## src/rtl/pipeline_sequencer.sv

```systemverilog
// Run-control and hazard sequencer for a 5-stage pipeline: owns the PC, fetch select,
// per-stage valid bits, load-use stalls and writeback enable, with start/halt/resume/step control.
module pipeline_sequencer #(
    parameter int IMW = 4,
    parameter int RFW = 5
) (
    input  logic           clk,
    input  logic           reset,
    input  logic           start,
    input  logic [IMW-1:0] start_pc,
    input  logic           resume,
    input  logic           step,
    input  logic           halt_req,
    input  logic [RFW-1:0] id_reg1,
    input  logic [RFW-1:0] id_reg2,
    input  logic           id_uses_reg2,
    input  logic [RFW-1:0] ex_wreg,
    input  logic           ex_is_load,
    output logic [IMW-1:0] pc,
    output logic           im_cs,
    output logic           if_id_en,
    output logic           id_exe_bubble,
    output logic           valid_id,
    output logic           valid_exe,
    output logic           valid_mem,
    output logic           valid_wb,
    output logic           rf_we_e,
    output logic           busy,
    output logic [2:0]     state
);

    typedef enum logic [2:0] {
        ST_IDLE   = 3'd0,
        ST_RUN    = 3'd1,
        ST_DRAIN  = 3'd2,
        ST_HALTED = 3'd3,
        ST_STEP   = 3'd4
    } state_t;

    state_t         state_q, state_d;
    logic [IMW-1:0] pc_q, pc_d;
    // Stage valid bits: [0]=ID, [1]=EXE, [2]=MEM, [3]=WB
    logic [3:0]     valid_q, valid_d;
    logic           fetch;
    logic           stall;
    logic           haz_reg1;
    logic           haz_reg2;

    assign fetch    = ((state_q == ST_RUN) && !halt_req) || (state_q == ST_STEP);
    assign haz_reg1 = (ex_wreg == id_reg1);
    assign haz_reg2 = id_uses_reg2 && (ex_wreg == id_reg2);
    assign stall    = valid_q[0] && valid_q[1] && ex_is_load && (ex_wreg != '0)
                      && (haz_reg1 || haz_reg2);

    // A stall holds the ID instruction in place and injects a bubble into EXE.
    assign valid_d[0] = stall ? valid_q[0] : fetch;
    assign valid_d[1] = stall ? 1'b0 : valid_q[0];

    generate
        for (genvar gi = 2; gi < 4; gi++) begin : g_valid_shift
            assign valid_d[gi] = valid_q[gi-1];
        end
    endgenerate

    always_comb begin
        state_d = state_q;
        pc_d    = pc_q;
        if (fetch && !stall) begin
            pc_d = pc_q + 1'b1;
        end
        case (state_q)
            ST_IDLE: begin
                if (start) begin
                    state_d = ST_RUN;
                    pc_d    = start_pc;
                end
            end
            ST_RUN: begin
                if (halt_req) begin
                    state_d = ST_DRAIN;
                end
            end
            ST_DRAIN: begin
                if (valid_q == 4'b0000) begin
                    state_d = ST_HALTED;
                end
            end
            ST_HALTED: begin
                if (start) begin
                    state_d = ST_RUN;
                    pc_d    = start_pc;
                end else if (resume) begin
                    state_d = ST_RUN;
                end else if (step) begin
                    state_d = ST_STEP;
                end
            end
            ST_STEP: begin
                // Stay until the stepped instruction is actually accepted into ID.
                if (!stall) begin
                    state_d = ST_DRAIN;
                end
            end
            default: begin
                state_d = ST_IDLE;
            end
        endcase
    end

    always_ff @(posedge clk) begin
        if (reset) begin
            state_q <= ST_IDLE;
            pc_q    <= '0;
            valid_q <= '0;
        end else begin
            state_q <= state_d;
            pc_q    <= pc_d;
            valid_q <= valid_d;
        end
    end

    assign pc            = pc_q;
    assign im_cs         = fetch;
    assign if_id_en      = !stall;
    assign id_exe_bubble = stall;
    assign valid_id      = valid_q[0];
    assign valid_exe     = valid_q[1];
    assign valid_mem     = valid_q[2];
    assign valid_wb      = valid_q[3];
    assign rf_we_e       = valid_q[3];
    assign busy          = (state_q == ST_RUN) || (state_q == ST_DRAIN) || (state_q == ST_STEP);
    assign state         = state_q;

endmodule

```

## config.mk

```make
export PLATFORM = ihp-sg13g2
export DESIGN_NAME = pipeline_sequencer
export DESIGN_NICKNAME = d
export VERILOG_FILES = /design/src/rtl/pipeline_sequencer.sv
export SDC_FILE = /design/constraint.sdc
export NUM_CORES = 1
export LEC_CHECK = 0
export ABC_AREA = 1
export BUFFER_PORTS_ARGS = -buffer_cell sg13g2_buf_2
export CELL_PAD_IN_SITES_DETAIL_PLACEMENT = 1
export CELL_PAD_IN_SITES_GLOBAL_PLACEMENT = 1
export CORE_UTILIZATION = 34
export DETAILED_ROUTE_END_ITERATION = 7
export PLACE_DENSITY = 0.81
export SYNTH_ARGS = -nofsm -noshare
export SYNTH_HDL_FRONTEND = slang
export SYNTH_SLANG_ARGS = --single-unit
```

## constraint.sdc

```tcl
create_clock -name clk -period 1.3 [get_ports clk]
set_input_delay 0.26 -clock clk [delete_from_list [all_inputs] [get_ports clk]]
set_output_delay 0.26 -clock clk [all_outputs]
set_load 0.03 [all_outputs]
```

==> results of run 1 <==
metrics by stage:
stage	setup TNS [ns]	hold slack, ns	setup WS, ns
after floorplan	0	0.313	0.0706
after global placement	0	0.278	0.0936
after detailed placement	0	0.282	0.0304
after CTS	0	0.228	0.0813
after global routing	-0.00489	0.226	-0.00489
final	0	0.231	0.0876
state kept, by name (all words and copies together), names as in the netlist:
| signal | cells |
|---|---|
| pc | 4 |
| state | 3 |
| valid_q | 4 |
Yosys cell counts (all sizes together):
| cell | count | share of area (%) |
|---|---|---|
| xor2 | 5 | 4.9 |
| a21oi | 11 | 7.5 |
| buf | 2 | 0.99 |
| inv | 20 | 8.7 |
| nand2b | 5 | 3.1 |
| nor2 | 10 | 4.9 |
| xnor2 | 1 | 0.99 |
| nand3 | 5 | 3.1 |
| and2 | 1 | 0.62 |
| nand4 | 1 | 0.74 |
| tiehi | 1 | 0.49 |
| nand2 | 21 | 11 |
| and3 | 1 | 0.86 |
| nor4 | 1 | 0.74 |
| o21ai | 8 | 4.9 |
| dfrbpq | 11 | 37 |
| a22oi | 2 | 1.5 |
| nor2b | 5 | 3.3 |
| nor3 | 6 | 5.2 |
routing by layer:
layer | track usage (%) | vias to the layer above | share of wire (%)
Metal1 | - | 478 | -
Metal2 | 14.6 | 361 | 62
Metal4 | 0 | 0 | 0
Metal5 | 0 | - | 0
Metal3 | 7.08 | 0 | 38
critical path: cells and delay by family:
kind / cells / cell delay [ns]
xor gates and xnor gates: 1 / 0.10
buffers and inverters: 3 / 0.25
and+or+nand+nor: 4 / 0.35
final cells by class:
type	instances	area [sq um]
Sequential cell	11	541
Tie cell	11	79.8
Clock inverter	1	5.44
Timing Repair Buffer	43	388
Clock buffer	3	27.2
Multi-Input combinational cell	83	789
Fill cell	340	2240
Inverter	20	129
cell families (layout without fill, tap and decap cells):
logic type / Yosys count / after routing / share of synthesized area, %
AO/OA/AOI/OAI: 21 / 21 / 13.9
XOR/XNOR: 6 / 6 / 5.91
buffers and inverters: 22 / 67 / 9.73
flip-flops: 11 / 11 / 36.6
other: 1 / 11 / 0.493
AND/OR/NAND/NOR: 56 / 56 / 33.4
power groups by stage:
stage | clock network, mW | logic (mW) | registers, mW
3_5_place_dp | 0 | 0.611 | 0.671
3_3_place_gp | 0 | 0.600 | 0.667
4_1_cts | 0.126 | 0.613 | 0.662
6_report | 0.122 | 0.610 | 0.665
2_1_floorplan | 0 | 0.325 | 0.740
5_1_grt | 0.138 | 0.670 | 0.676
worst paths after layout:
kind              endpoint  depth (start not counted)  slack, ns        from
max reg2reg          pc[3]                         10       0.14    state[2]
max          id_exe_bubble                          8       0.09  ex_wreg[1]
min reg2reg     valid_q[3]                          1       0.30  valid_q[2]
min             valid_q[0]                          2       0.23       reset
timing repair:
action,4_1_cts,5_1_grt
gates resized for setup,0,2
hold buffers,0,0
endpoints found under the setup margin,0,3
==> flow_metrics.tcl, run 1 <==
set metrics [dict create \
    status "completed" \
    drt_iter0_drc 43 \
    hp-class "in -> reg" \
    p_leak_nw 127 \
    initial_core_util_pct 35.1 \
    io_pins 43 \
    drv_fanout 0 \
    wl_metal2_um 2300 \
    final-hold-violation-count 0 \
    peakVddDrop_mv 6.54 \
    viasPerCell 4.88 \
    worst_slew_pin_slew_ns 0.171 \
    row_count 17 \
    start_kind "input pin" \
    synth_warnings 1 \
    p_total_mw 1.40 \
    syn_area_sq_mm 0.00147 \
    drc 0 \
    period_share_pct 93.3 \
    syn_avg_cell_area_sq_um 12.6 \
    cts_root_buf "buf_2" \
    insertion_delay_ns 0.17 \
    final_cell_mix "buf_2 (45), nand2_1 (19), inv_1 (14), tiehi (11)" \
    dp_hpwl_um 3260 \
    grt_max_degree 9 \
    finalClockSkew_ns 0.00183 \
    power.share.clock_pct 8.7 \
    final_core_util_pct 46.7 \
    rsz0062_at_grt "yes" \
    antenna_found_initial 0 \
    ys_seq_area_share_pct 36.6 \
    routed_wl_um 3730 \
    gp_congestion 0.496 \
    cts_tree "done" \
    path_class "in -> out" \
    postRouteAntennaNets 0 \
    grt_usage_pct 5.14 \
    port_buffers 42 \
    core_sq_mm 0.00419 \
    grt-ovfl-total 0 \
    postPlaceCellArea_sq_mm 0.00192 \
    clockBufferDepth 2 \
    die_area_sq_mm 0.0102 \
    die_w_um 101 \
    swShare_pct 37.6 \
    cpPeakStageDelay_ns 0.12 \
    final_area_sq_mm 0.00196 \
    fmax_mhz 825 \
    slew_viol_final 0 \
    numCtsBuffers 3 \
    stdcell_count 172 \
    vias 839 \
    die_h_um 101 \
    nWellTaps 0 \
    nNetsFinal 200 \
    max-slew-margin-rel_pct 93.2 \
    grt_pass1_wl_um 5900 \
    crit_fanout 5 \
    fin_crit_ns 1.21 \
    syn_inst 117 \
    firstDrtPassIters 3 \
    arrival_ns 0.95 \
    cts_sinks 11 \
    dr_wl_metal4_um 0 \
    p_seq_share_pct 47.6 \
    clk_pin_slew_ns 0.07 \
    syn_to_final_growth_pct 33.0 \
    grt_pass1_vias 944 \
    path_cells "buf_2 -> xor2_1 -> nor2b_1 -> nand3_1 -> nand2_2 -> nand2_2 -> inv_2 -> buf_2" \
    drive_gt1_share_pct 36.0 \
    detail_route.wl_per_cell_um 21.7 \
    cts_setup_buffers 0 \
    drv_cap 0 \
    powerDensity_mw_per_mm2 713 \
    setup_viol 0 \
    mostFrequentLayoutCell "buf_2" \
    p_int_uw 871 \
    dp_cells 168 \
    power_frac_comb_pct 43.7 \
    end_kind "output pin" \
    required_ns 1.04 \
    metal3_wirelength_um 1430 \
    cts_max_level 1 \
    p_sw_uw 525 \
    cp_slowest_cell "nand3_1" \
    diodes 0 \
    synth_seq_cells 11 \
    synthDistinctLibCells 25 \
]
Power figures use the tool's default switching activity.
==> run 2: changes to the inputs <==
--- a/config.mk
+++ b/config.mk
@@ -12,6 +12,7 @@
 export CORE_UTILIZATION = 34
 export DETAILED_ROUTE_END_ITERATION = 7
 export PLACE_DENSITY = 0.81
+export RECOVER_POWER = 50
 export SYNTH_ARGS = -nofsm -noshare
 export SYNTH_HDL_FRONTEND = slang
 export SYNTH_SLANG_ARGS = --single-unit
==> flow_metrics.tcl, run 2 (same netlist as run 1, synthesis figures left out) <==
set metrics [dict create \
    row_count 17 \
    path_cells "buf_2 -> xor2_1 -> nor2b_1 -> nand3_1 -> nand2_2 -> nand2_2 -> inv_2 -> buf_2" \
    routed_wl_um 3720 \
    mostFrequentLayoutCell "buf_2" \
    power.share.clock_pct 8.8 \
    die_area_sq_mm 0.0102 \
    swShare_pct 37.9 \
    cts_sinks 11 \
    gp_congestion 0.496 \
    p_seq_share_pct 47.9 \
    crit_end "id_exe_bubble" \
    clockBufferDepth 2 \
    reg2regPathDepth 10 \
    arrival_ns 0.95 \
    vias 842 \
    final_cell_mix "buf_2 (37), nand2_1 (19), inv_1 (14), tiehi (11)" \
    grt_pass1_vias 944 \
    grt_pass1_wl_um 5900 \
    grt_max_degree 9 \
    diodes 0 \
    postRouteAntennaNets 0 \
    cts_setup_buffers 0 \
    status "completed" \
    viasPerCell 4.90 \
    die_w_um 101 \
    timing.rr.start "state[2]" \
    drt_iter0_drc 42 \
    hp-class "in -> reg" \
    cts.hold.buffers_added 0 \
    cp_slowest_cell "nand3_1" \
    p_int_uw 860 \
    drv_fanout 0 \
    p_leak_nw 126 \
    fin_crit_ns 1.21 \
    io_pins 43 \
    core_sq_mm 0.00419 \
    cp_num_cells 8 \
    start_kind "input pin" \
    power_frac_comb_pct 43.3 \
    detail_route.wl_per_cell_um 21.7 \
    peakVddDrop_mv 6.53 \
    syn_to_final_growth_pct 32.0 \
    drv_cap 0 \
    nNetsFinal 200 \
    insertion_delay_ns 0.17 \
    cpPeakStageDelay_ns 0.12 \
    setup_viol 0 \
    antenna_found_initial 0 \
    p_sw_uw 525 \
    nWellTaps 0 \
    slew_viol_final 0 \
    period_share_pct 93.3 \
    worstPathBufferInverterCount 3 \
    fillCellCount 343 \
    worstSetupStartpoint "ex_wreg[1]" \
    finalClockSkew_ns 0.00189 \
    end_kind "output pin" \
    die_h_um 101 \
    final-hold-violation-count 0 \
    p_total_mw 1.39 \
    crit_fanout 5 \
    path_delay_family "simple AND/OR/NAND/NOR gates" \
    stdcell_count 172 \
    holdWs_ns 0.231 \
    numCtsBuffers 3 \
    firstDrtPassIters 3 \
    regToRegSetupSlack_ns 0.14 \
    grt-ovfl-total 0 \
    path_class "in -> out" \
    final_core_util_pct 46.4 \
    required_ns 1.04 \
    powerDensity_mw_per_mm2 712 \
    max-slew-margin-rel_pct 93.2 \
    rsz0062_at_grt "yes" \
    r2r-end "pc[3]" \
    worst_slew_pin_slew_ns 0.171 \
    drc 0 \
    drive_gt1_share_pct 31.4 \
    grt_usage_pct 5.14 \
    cts_max_level 1 \
    cts_tree "done" \
    dp_cells 168 \
    port_buffers 42 \
    cts_root_buf "buf_2" \
    fmax_mhz 825 \
    dp_hpwl_um 3260 \
    initial_core_util_pct 35.1 \
    clk_pin_slew_ns 0.07 \
]
## run 2: repair_timing
| action | in CTS | in global routing |
|---|---|---|
| hold endpoints to repair | 0 | 0 |
| endpoints found under the setup margin | 0 | 3 |
| gates resized for setup | 0 | 2 |
## run 2: how the worst min path moves through the flow
stage                           from    endpoint  depth (start not counted)
after detailed placement  valid_q[2]  valid_q[3]                          1
after global placement    valid_q[2]  valid_q[3]                          1
after CTS                      reset  valid_q[0]                          2
after floorplan                reset  valid_q[0]                          1
final                          reset  valid_q[0]                          2
after global routing           reset  valid_q[0]                          2
## run 2: layer usage
layer | global-route usage, % | vias up | wire length [um]
Metal3 | 7.08 | 0 | 1430
Metal2 | 14.6 | 365 | 2290
Metal5 | 0 | - | 0
Metal1 | - | 477 | -
Metal4 | 0 | 0 | 0
## run 2: power by group through the flow
stage          clock, mW  combinational (mW)  sequential [mW]
6_report           0.122               0.599            0.664
5_1_grt            0.138               0.660            0.676
4_1_cts            0.126               0.613            0.662
3_3_place_gp           0               0.600            0.667
3_5_place_dp           0               0.611            0.671
2_1_floorplan          0               0.325            0.740
## run 2: layout make-up
type	count	area [sq um]	share of cell area (%)
Clock inverter	1	5.44	0.280
Sequential cell	11	541	27.8
Tie cell	11	79.8	4.10
Timing Repair Buffer	43	374	19.2
Inverter	20	129	6.62
Multi-Input combinational cell	83	789	40.6
Clock buffer	3	27.2	1.40
## run 2: through the flow
step	area, sq um	setup TNS (ns)	setup slack (ns)
floorplan	1550	0	0.0706
global placement	1920	0	0.0936
detailed placement	1920	0	0.0304
CTS	1950	0	0.0813
global route	1950	-0.00489	-0.00489
finish	1950	0	0.0876
